**config.mk**
```make
export PLATFORM = ihp-sg13g2
export DESIGN_NAME = phase_shifter_tx
export DESIGN_NICKNAME = d
export VERILOG_FILES = /design/src/rtl/phase_shifter_tx_pkg.sv /design/src/rtl/phase_shifter_tx_phsel_sync.sv /design/src/rtl/phase_shifter_tx.sv
export SDC_FILE = /design/constraint.sdc
export NUM_CORES = 1
export LEC_CHECK = 0
export BUFFER_PORTS_ARGS = -buffer_cell sg13g2_buf_2
export CORE_AREA = 20 20 102 121
export DETAILED_ROUTE_END_ITERATION = 12
export DIE_AREA = 0 0 122 141
export PLACE_DENSITY_LB_ADDON = 0.1
export SLEW_MARGIN = 5
export SYNTH_ARGS = -nofsm -noshare
export SYNTH_HDL_FRONTEND = slang
export SYNTH_SLANG_ARGS = --single-unit
```
**constraint.sdc**
```tcl
create_clock -name CLK400 -period 2.1 [get_ports CLK400]
set_clock_uncertainty 0.15 [all_clocks]
set_input_delay 0.63 -clock CLK400 [delete_from_list [all_inputs] [get_ports CLK400]]
set_output_delay 0.63 -clock CLK400 [all_outputs]
set_load 0.02 [all_outputs]
```
**src/rtl/phase_shifter_tx_pkg.sv**
```systemverilog
// Shared definitions for the transmit phase shifter: tick geometry and slew FSM encoding.
package phase_shifter_tx_pkg;

    localparam int TICKS_PER_BIT = 8;
    localparam int PHASE_W       = 4;
    localparam int STEP_CNT_W    = 8;

    typedef enum logic {
        IDLE = 1'b0,
        SLEW = 1'b1
    } slew_state_e;

endpackage

```
**src/rtl/phase_shifter_tx_phsel_sync.sv**
```systemverilog
// Brings the CLK80-domain phase request into CLK400 and only offers it as a new
// target once it has been seen unchanged for STABLE_CNT consecutive samples.
module phsel_sync
    import phase_shifter_tx_pkg::*;
#(
    parameter int STABLE_CNT = 4
) (
    input  logic               CLK400,
    input  logic               reset,
    input  logic [PHASE_W-1:0] phsel_i,
    input  logic [PHASE_W-1:0] target_i,
    output logic [PHASE_W-1:0] target_o,
    output logic               target_load_o
);

    localparam int               CNT_W   = $clog2(STABLE_CNT);
    localparam logic [CNT_W-1:0] CNT_MAX = CNT_W'(STABLE_CNT - 1);

    logic [PHASE_W-1:0] meta_q;
    logic [PHASE_W-1:0] sync_q;
    logic [PHASE_W-1:0] prev_q;
    logic [CNT_W-1:0]   cnt_q;
    logic [CNT_W-1:0]   cnt_d;

    always_ff @(posedge CLK400 or posedge reset) begin
        if (reset) begin
            meta_q <= '0;
            sync_q <= '0;
            prev_q <= '0;
            cnt_q  <= '0;
        end else begin
            meta_q <= phsel_i;
            sync_q <= meta_q;
            prev_q <= sync_q;
            cnt_q  <= cnt_d;
        end
    end

    // Any bit disagreeing between samples (glitch or skewed edges) restarts the count.
    always_comb begin
        cnt_d = cnt_q;
        if (sync_q != prev_q) begin
            cnt_d = '0;
        end else if (cnt_q != CNT_MAX) begin
            cnt_d = cnt_q + 1'b1;
        end
    end

    assign target_o      = prev_q;
    assign target_load_o = (cnt_q == CNT_MAX) && (prev_q != target_i);

endmodule

```
**src/rtl/phase_shifter_tx.sv**
```systemverilog
// Expands one bit per CLK400 into an 8-tick word and delays it by 0..15 ticks,
// slewing the applied delay one tick at a time toward the filtered request.
module phase_shifter_tx
    import phase_shifter_tx_pkg::*;
#(
    parameter int STEP_DIV   = 8,
    parameter int STABLE_CNT = 4
) (
    input  logic                     CLK400,
    input  logic                     reset,
    input  logic [PHASE_W-1:0]       phsel,
    input  logic                     phen,
    input  logic                     din,
    output logic [TICKS_PER_BIT-1:0] dout,
    output logic [PHASE_W-1:0]       phase_cur,
    output logic                     busy
);

    localparam logic [STEP_CNT_W-1:0] STEP_RELOAD = STEP_CNT_W'(STEP_DIV - 1);

    logic [2:0]               hist_q;
    logic [TICKS_PER_BIT-1:0] dout_q;
    logic [TICKS_PER_BIT-1:0] dout_d;
    logic [PHASE_W-1:0]       phase_q;
    logic [PHASE_W-1:0]       phase_d;
    logic [PHASE_W-1:0]       target_q;
    logic [PHASE_W-1:0]       target_d;
    logic [STEP_CNT_W-1:0]    step_q;
    logic [STEP_CNT_W-1:0]    step_d;
    logic                     busy_q;
    logic                     busy_d;
    slew_state_e              state_q;
    slew_state_e              state_d;

    logic [PHASE_W-1:0]       sync_target;
    logic                     target_load;

    phsel_sync #(
        .STABLE_CNT (STABLE_CNT)
    ) u_phsel_sync (
        .CLK400        (CLK400),
        .reset         (reset),
        .phsel_i       (phsel),
        .target_i      (target_q),
        .target_o      (sync_target),
        .target_load_o (target_load)
    );

    always_ff @(posedge CLK400 or posedge reset) begin
        if (reset) begin
            hist_q   <= '0;
            dout_q   <= '0;
            phase_q  <= '0;
            target_q <= '0;
            step_q   <= '0;
            busy_q   <= 1'b0;
            state_q  <= IDLE;
        end else begin
            hist_q   <= {hist_q[1:0], din};
            dout_q   <= dout_d;
            phase_q  <= phase_d;
            target_q <= target_d;
            step_q   <= step_d;
            busy_q   <= busy_d;
            state_q  <= state_d;
        end
    end

    // Tick k of the outgoing word looks back D ticks, landing in one of the last three bits.
    always_comb begin
        dout_d = '0;
        for (int k = 0; k < TICKS_PER_BIT; k++) begin
            if (k >= int'(phase_q)) begin
                dout_d[k] = hist_q[0];
            end else if (k + TICKS_PER_BIT >= int'(phase_q)) begin
                dout_d[k] = hist_q[1];
            end else begin
                dout_d[k] = hist_q[2];
            end
        end
    end

    always_comb begin
        state_d  = state_q;
        step_d   = step_q;
        phase_d  = phase_q;
        target_d = target_load ? sync_target : target_q;
        case (state_q)
            IDLE: begin
                if (phen && (target_q != phase_q)) begin
                    step_d  = STEP_RELOAD;
                    state_d = SLEW;
                end
            end
            SLEW: begin
                if (target_q == phase_q) begin
                    state_d = IDLE;
                end else if (phen) begin
                    if (step_q == '0) begin
                        phase_d = (target_q > phase_q) ? phase_q + 1'b1 : phase_q - 1'b1;
                        if (phase_d == target_q) begin
                            state_d = IDLE;
                        end else begin
                            step_d = STEP_RELOAD;
                        end
                    end else begin
                        step_d = step_q - 1'b1;
                    end
                end
            end
            default: state_d = IDLE;
        endcase
        busy_d = (target_d != phase_d);
    end

    assign dout      = dout_q;
    assign phase_cur = phase_q;
    assign busy      = busy_q;

endmodule

```
==> results.yml, run 1 <==
detailed_routing:
  dr_wl_metal3_mm: 2.31
  via_per_inst: 6.39
  via_count: 1694
  wl_per_cell_microns: 24.0
  drc: 0
  drtIter0Drc: 155
  wl_metal4_microns: 142
  metal2Wirelength_mm: 3.91
  drt_first_pass_iters: 4
  wl_mm: 6.37
  postRouteAntennaNets: 0
logic_synthesis:
  ys_warn_count: 1
  synth_area_sq_um: 4030
  synth.top_cell.area_share_pct: 52.3
  ys_types: 33
  yosys-top-cells-area: "dfrbpq_1 52%, mux2_1 6.8%, o21ai_1 4.3%"
  synth_cells: 227
  synth_area_per_cell_sq_um: 17.8
  ys_seq_elements: 43
  synth_nets: 235
  synth-seq-area-share_pct: 52.3
  synth_largest_area_cell: "dfrbpq_1"
die:
  io_pins: 21
  dieArea_sq_um: 17200
  die_x_microns: 122
  die_y_microns: 141
  row_count: 26
  start_util_pct: 50.2
  tap_cells: 0
  core_sq_um: 8020
clocking:
  h-tree-depth: 3
  cts.path.max_buffers: 2
  clk_latency_ns: 0.23
  cts.clk_slew.worst_paths_ns: 0.04
  cts.sinks: 43
  cts_setup_buffers: 0
  cts-root-buf: "buf_4"
  cts_tree: "done"
  hold_buffers: 0
  numCtsBuffers: 9
  cts_resized: 0
timing:
  setup_viol: 0
  max_freq_mhz: 561
  drv_fanout: 0
  slew_headroom_pct: 90.7
  rsz0062_at_grt: "no"
  fin_crit_ns: 1.78
  finalCritPeriodShare_pct: 84.9
  hold_viol: 0
  worstMarginPinSlew_ns: 0.232
  maxSlewViolCount: 0
  tns_ns: 0
grt:
  grt.overflow.total: 0
  grt_use_metal2_pct: 16.0
  grt_busiest_layer: "Metal2"
  grt_max_degree: 9
  use_metal3_pct: 7.58
  antenna_found_initial: 0
  grt_pass1_wl_mm: 10.5
  grt.total_usage_pct: 5.66
  use_metal4_pct: 0
  grt_pass1_vias: 1667
power:
  irDropWorstVdd_uv: 3910
  clkPwrFrac_pct: 17.5
  p_int_w: 0.00153
  power_switching_w: 0.000426
  seqPwrFrac_pct: 65.3
  p_comb_share_pct: 17.2
  p_per_area_nw_per_um2: 445
  power_leakage_nw: 248
  p_sw_share_pct: 21.8
critical_path:
  reg2regPathDepth: 8
  arrival_ns: 1.75
  critPathLaunchType: "register"
  critPathCaptureType: "register"
  cp_max_fo: 8
  r2r_start: "step_q[0]"
  rr_endpoint: "busy"
  critical_path_class: "reg2reg"
  rrSetupSlack_ns: 0.32
  required_ns: 2.06
layout:
  fin_util_pct: 54.7
  layout_commonest_cell: "dfrbpq_1"
  syn_to_final_growth_pct: 8.91
  layout.area.seq_sq_um: 2110
  multi_input_area_sq_um: 1740
  mostFrequentLayoutCells: "43 x dfrbpq_1, 23 x buf_2, 20 x inv_1"
  n_fill_cell: 445
  antennaDiodeCount: 0
  layout.nets: 270
  drive_above_1_share_pct: 15.1
placement:
  port-buffer-count: 20
  gp_congestion: 0.482
  dpl.hpwl_mm: 4.83
hold_path:
  whs_path_depth: 0
  hp-class: "reg2reg"
  min_to: "u_phsel_sync.sync_q[0]"
  min_from: "u_phsel_sync.meta_q[0]"
status:
  status: "completed"
flow_run:
  cap_violations: 0
## cells by family after synthesis
logic type | Yosys count | share of synthesized area [%]
muxes | 16 | 7.25
DFF | 43 | 52.3
and+or+nand+nor | 79 | 18.3
AOI/OAI and AO/OA | 46 | 11.5
xor gates and xnor gates | 17 | 6.12
buffers and inverters | 26 | 4.55
## worst max-delay path, stage by stage, from the launching register on
cell and delay [ns]:
dfrbpq_1 0.24, or4_2 0.31, nor4_2 0.13, nand3b_1 0.17, or2_1 0.23, nor2_2 0.09, xnor2_1 0.09, xor2_1 0.12
or3_1 0.15
## metrics by stage
step / hold slack, ns / setup slack [ns] / cells / total power (W) / instance area, sq um
after floorplan: 0.0336 / 0.362 / 227 / 0.00153 / 4030
after detailed placement: 0.0380 / 0.331 / 251 / 0.00162 / 4230
after global routing: 0.0567 / 0.177 / 265 / 0.00204 / 4390
after global placement: 0.0360 / 0.323 / 251 / 0.00162 / 4230
final: 0.0494 / 0.318 / 265 / 0.00195 / 4390
after CTS: 0.0496 / 0.307 / 265 / 0.00196 / 4390
## Yosys cell counts, drive strengths merged
cell type  count
dfrbpq        43
nor2          19
o21ai         19
mux2          16
inv           15
a21oi         14
buf           11
nand2         11
nor2b         10
xnor2          9
xor2           8
a22oi          7
nor3           6
and2           5
nand2b         5
nand3b         5
a221oi         4
nor4           4
nand3          3
nand4          3
or2            3
or3            3
a21o           2
or4            2
## power by group through the flow
stage | combinational [W] | sequential (W) | clock (W)
floorplan | 0.000243 | 0.00128 | 0
CTS | 0.000337 | 0.00127 | 0.000352
global route | 0.000371 | 0.00128 | 0.000386
detailed placement | 0.000335 | 0.00129 | 0
finish | 0.000336 | 0.00127 | 0.000342
global placement | 0.000335 | 0.00128 | 0
## metal layers
layer	up-vias	part of all wire, %
Metal5	-	0
Metal4	0	2.2
Metal3	24	36
Metal2	780	61
Metal1	890	-
## state kept, by name (all words and copies together), names as in the netlist
name / count
target_q: 4
dout: 8
busy: 1
u_phsel_sync.cnt_q: 2
u_phsel_sync.sync_q: 4
phase_cur: 4
u_phsel_sync.target_o: 4
hist_q: 3
state_q: 1
u_phsel_sync.meta_q: 4
step_q: 8
## final cells by class
type,instances,share of cell area (%)
timing repair buffer,35,6.90
inverter,15,1.86
clock inverter,5,0.620
clock buffer,9,2.98
multi-input combinational,158,39.6
sequential,43,48.0
## worst max-delay path by stage
stage	startpoint	end	slack (ns)	cells after the start
floorplan	reset	busy	0.36	1
global placement	step_q[0]	busy	0.32	8
detailed placement	step_q[0]	busy	0.33	8
CTS	step_q[0]	busy	0.31	8
global route	step_q[0]	busy	0.18	8
finish	step_q[0]	busy	0.32	8
Note: power is estimated with default switching activity, not from simulation.
==> run 2, diff against run 1 <==
==> constraint.sdc (replaced) <==
create_clock -name CLK400 -period 1.5 [get_ports CLK400]
set_clock_uncertainty 0.15 [all_clocks]
set_input_delay 0.45 -clock CLK400 [delete_from_list [all_inputs] [get_ports CLK400]]
set_output_delay 0.45 -clock CLK400 [all_outputs]
set_load 0.02 [all_outputs]
==> results.yml, run 2 (synthesis gave the netlist of run 1 again) <==
die:
  dieArea_sq_um: 17200
  start_util_pct: 50.2
  core_sq_um: 8020
  row_count: 26
  die_x_microns: 122
  die_y_microns: 141
  io_pins: 21
  tap_cells: 0
critical_path:
  critical_path_class: "reg2reg"
  reg2regPathDepth: 8
  required_ns: 1.47
  cp_max_fo: 3
  critPathLaunchType: "register"
  rr_endpoint: "busy"
  arrival_ns: 1.57
  r2r_start: "step_q[3]"
  rrSetupSlack_ns: -0.1
  critPathCaptureType: "register"
clocking:
  hold_buffers: 0
  cts.path.max_buffers: 2
  cts-root-buf: "buf_4"
  cts.clk_slew.worst_paths_ns: 0.05
  cts.sinks: 43
  cts_tree: "done"
  h-tree-depth: 3
  clk_latency_ns: 0.24
  numCtsBuffers: 9
hold_path:
  min_from: "u_phsel_sync.meta_q[0]"
  whs_path_depth: 0
  hp-class: "reg2reg"
  min_to: "u_phsel_sync.sync_q[0]"
timing:
  final.setup.worst_slack_ns: -0.0974
  max_freq_mhz: 626
  maxSlewViolCount: 0
  rsz0062_at_grt: "yes"
  tns_ns: -0.348
  fin_crit_ns: 1.60
  worstMarginPinSlew_ns: 0.208
  hold_viol: 0
  slew_headroom_pct: 91.7
  finalCritPeriodShare_pct: 106
  setup_viol: 7
  drv_fanout: 0
detailed_routing:
  dr_wl_metal3_mm: 2.53
  via_per_inst: 5.55
  wl_mm: 7.19
  wl_metal4_microns: 155
  via_count: 1837
  wl_per_cell_microns: 21.7
  drt_first_pass_iters: 4
  postRouteAntennaNets: 0
  drtIter0Drc: 85
  drc: 0
  metal2Wirelength_mm: 4.51
layout:
  syn_to_final_growth_pct: 25.0
  antennaDiodeCount: 0
  finalInstanceArea_sq_um: 5040
  layout.nets: 336
  n_fill_cell: 438
  fin_util_pct: 62.8
  layout_commonest_cell: "buf_1"
  drive_above_1_share_pct: 20.5
  mostFrequentLayoutCells: "67 x buf_1, 39 x dfrbpq_1, 28 x buf_2"
flow_run:
  cap_violations: 0
power:
  total_power_w: 0.00291
  p_per_area_nw_per_um2: 577
  irDropWorstVdd_uv: 3360
  power_leakage_nw: 212
placement:
  port-buffer-count: 20
  gp_congestion: 0.485
  place_area_sq_um: 4710
  dpl.hpwl_mm: 5.59
status:
  violations: "setup timing"
  status: "finished, violations left"
grt:
  grt.overflow.total: 0
  grt_pass1_vias: 1879
  grt.total_usage_pct: 6.11
  grt_max_degree: 9
  antenna_found_initial: 0
  grt_pass1_wl_mm: 11.4
## run 2: metrics by stage
step	std cells	hold WS [ns]	worst slack (ns)
4_1_cts	326	0.0511	-0.119
3_5_place_dp	310	0.0354	-0.105
5_1_grt	331	0.0538	-0.212
3_3_place_gp	310	0.0344	-0.0935
6_report	331	0.0489	-0.0974
2_1_floorplan	227	0.0336	-0.0838
## run 2: power breakdown
group          total, W  internal [W]  switching, W
Combinational  0.000659      0.000328      0.000331
Clock          0.000483      0.000230      0.000253
Sequential      0.00176       0.00169     0.0000696
## run 2: cell type report
type	instances	area, sq um	area share [%]
Sequential cell	43	2110	42.0
Multi-Input combinational cell	158	1810	35.9
Timing Repair Buffer	101	873	17.3
Clock buffer	9	131	2.59
Inverter	15	83.5	1.66
Clock inverter	5	27.2	0.540
## run 2: routing by layer
| layer | track usage (%) | vias up | share of wire (%) |
|---|---|---|---|
| Metal1 | - | 1023 | - |
| Metal2 | 17.6 | 782 | 63 |
| Metal3 | 7.92 | 32 | 35 |
| Metal5 | 0 | - | 0 |
| Metal4 | 0 | 0 | 2.2 |
## run 2: timing repair
item                                    4_1_cts  5_1_grt
endpoints found under the hold margin         0        0
pin swaps                                     2       11
cloned                                        0        0
setup buffers                                 2        5
endpoints found under the setup margin        8        9
gates resized for setup                       4       19
## run 2: how the worst max path moves through the flow
stage | to | from
floorplan | busy | step_q[1]
global placement | state_q | step_q[3]
detailed placement | state_q | step_q[3]
CTS | busy | step_q[1]
global route | busy | step_q[3]
finish | busy | step_q[3]
## run 2: critical path, stage by stage, from the launching register on
cell      delay (ns)
dfrbpq_1        0.18
or4_2           0.26
nor4_2          0.12
nand3b_1        0.15
or2_1           0.18
nor2_2          0.08
xnor2_1         0.09
xor2_1          0.11
or3_1           0.15
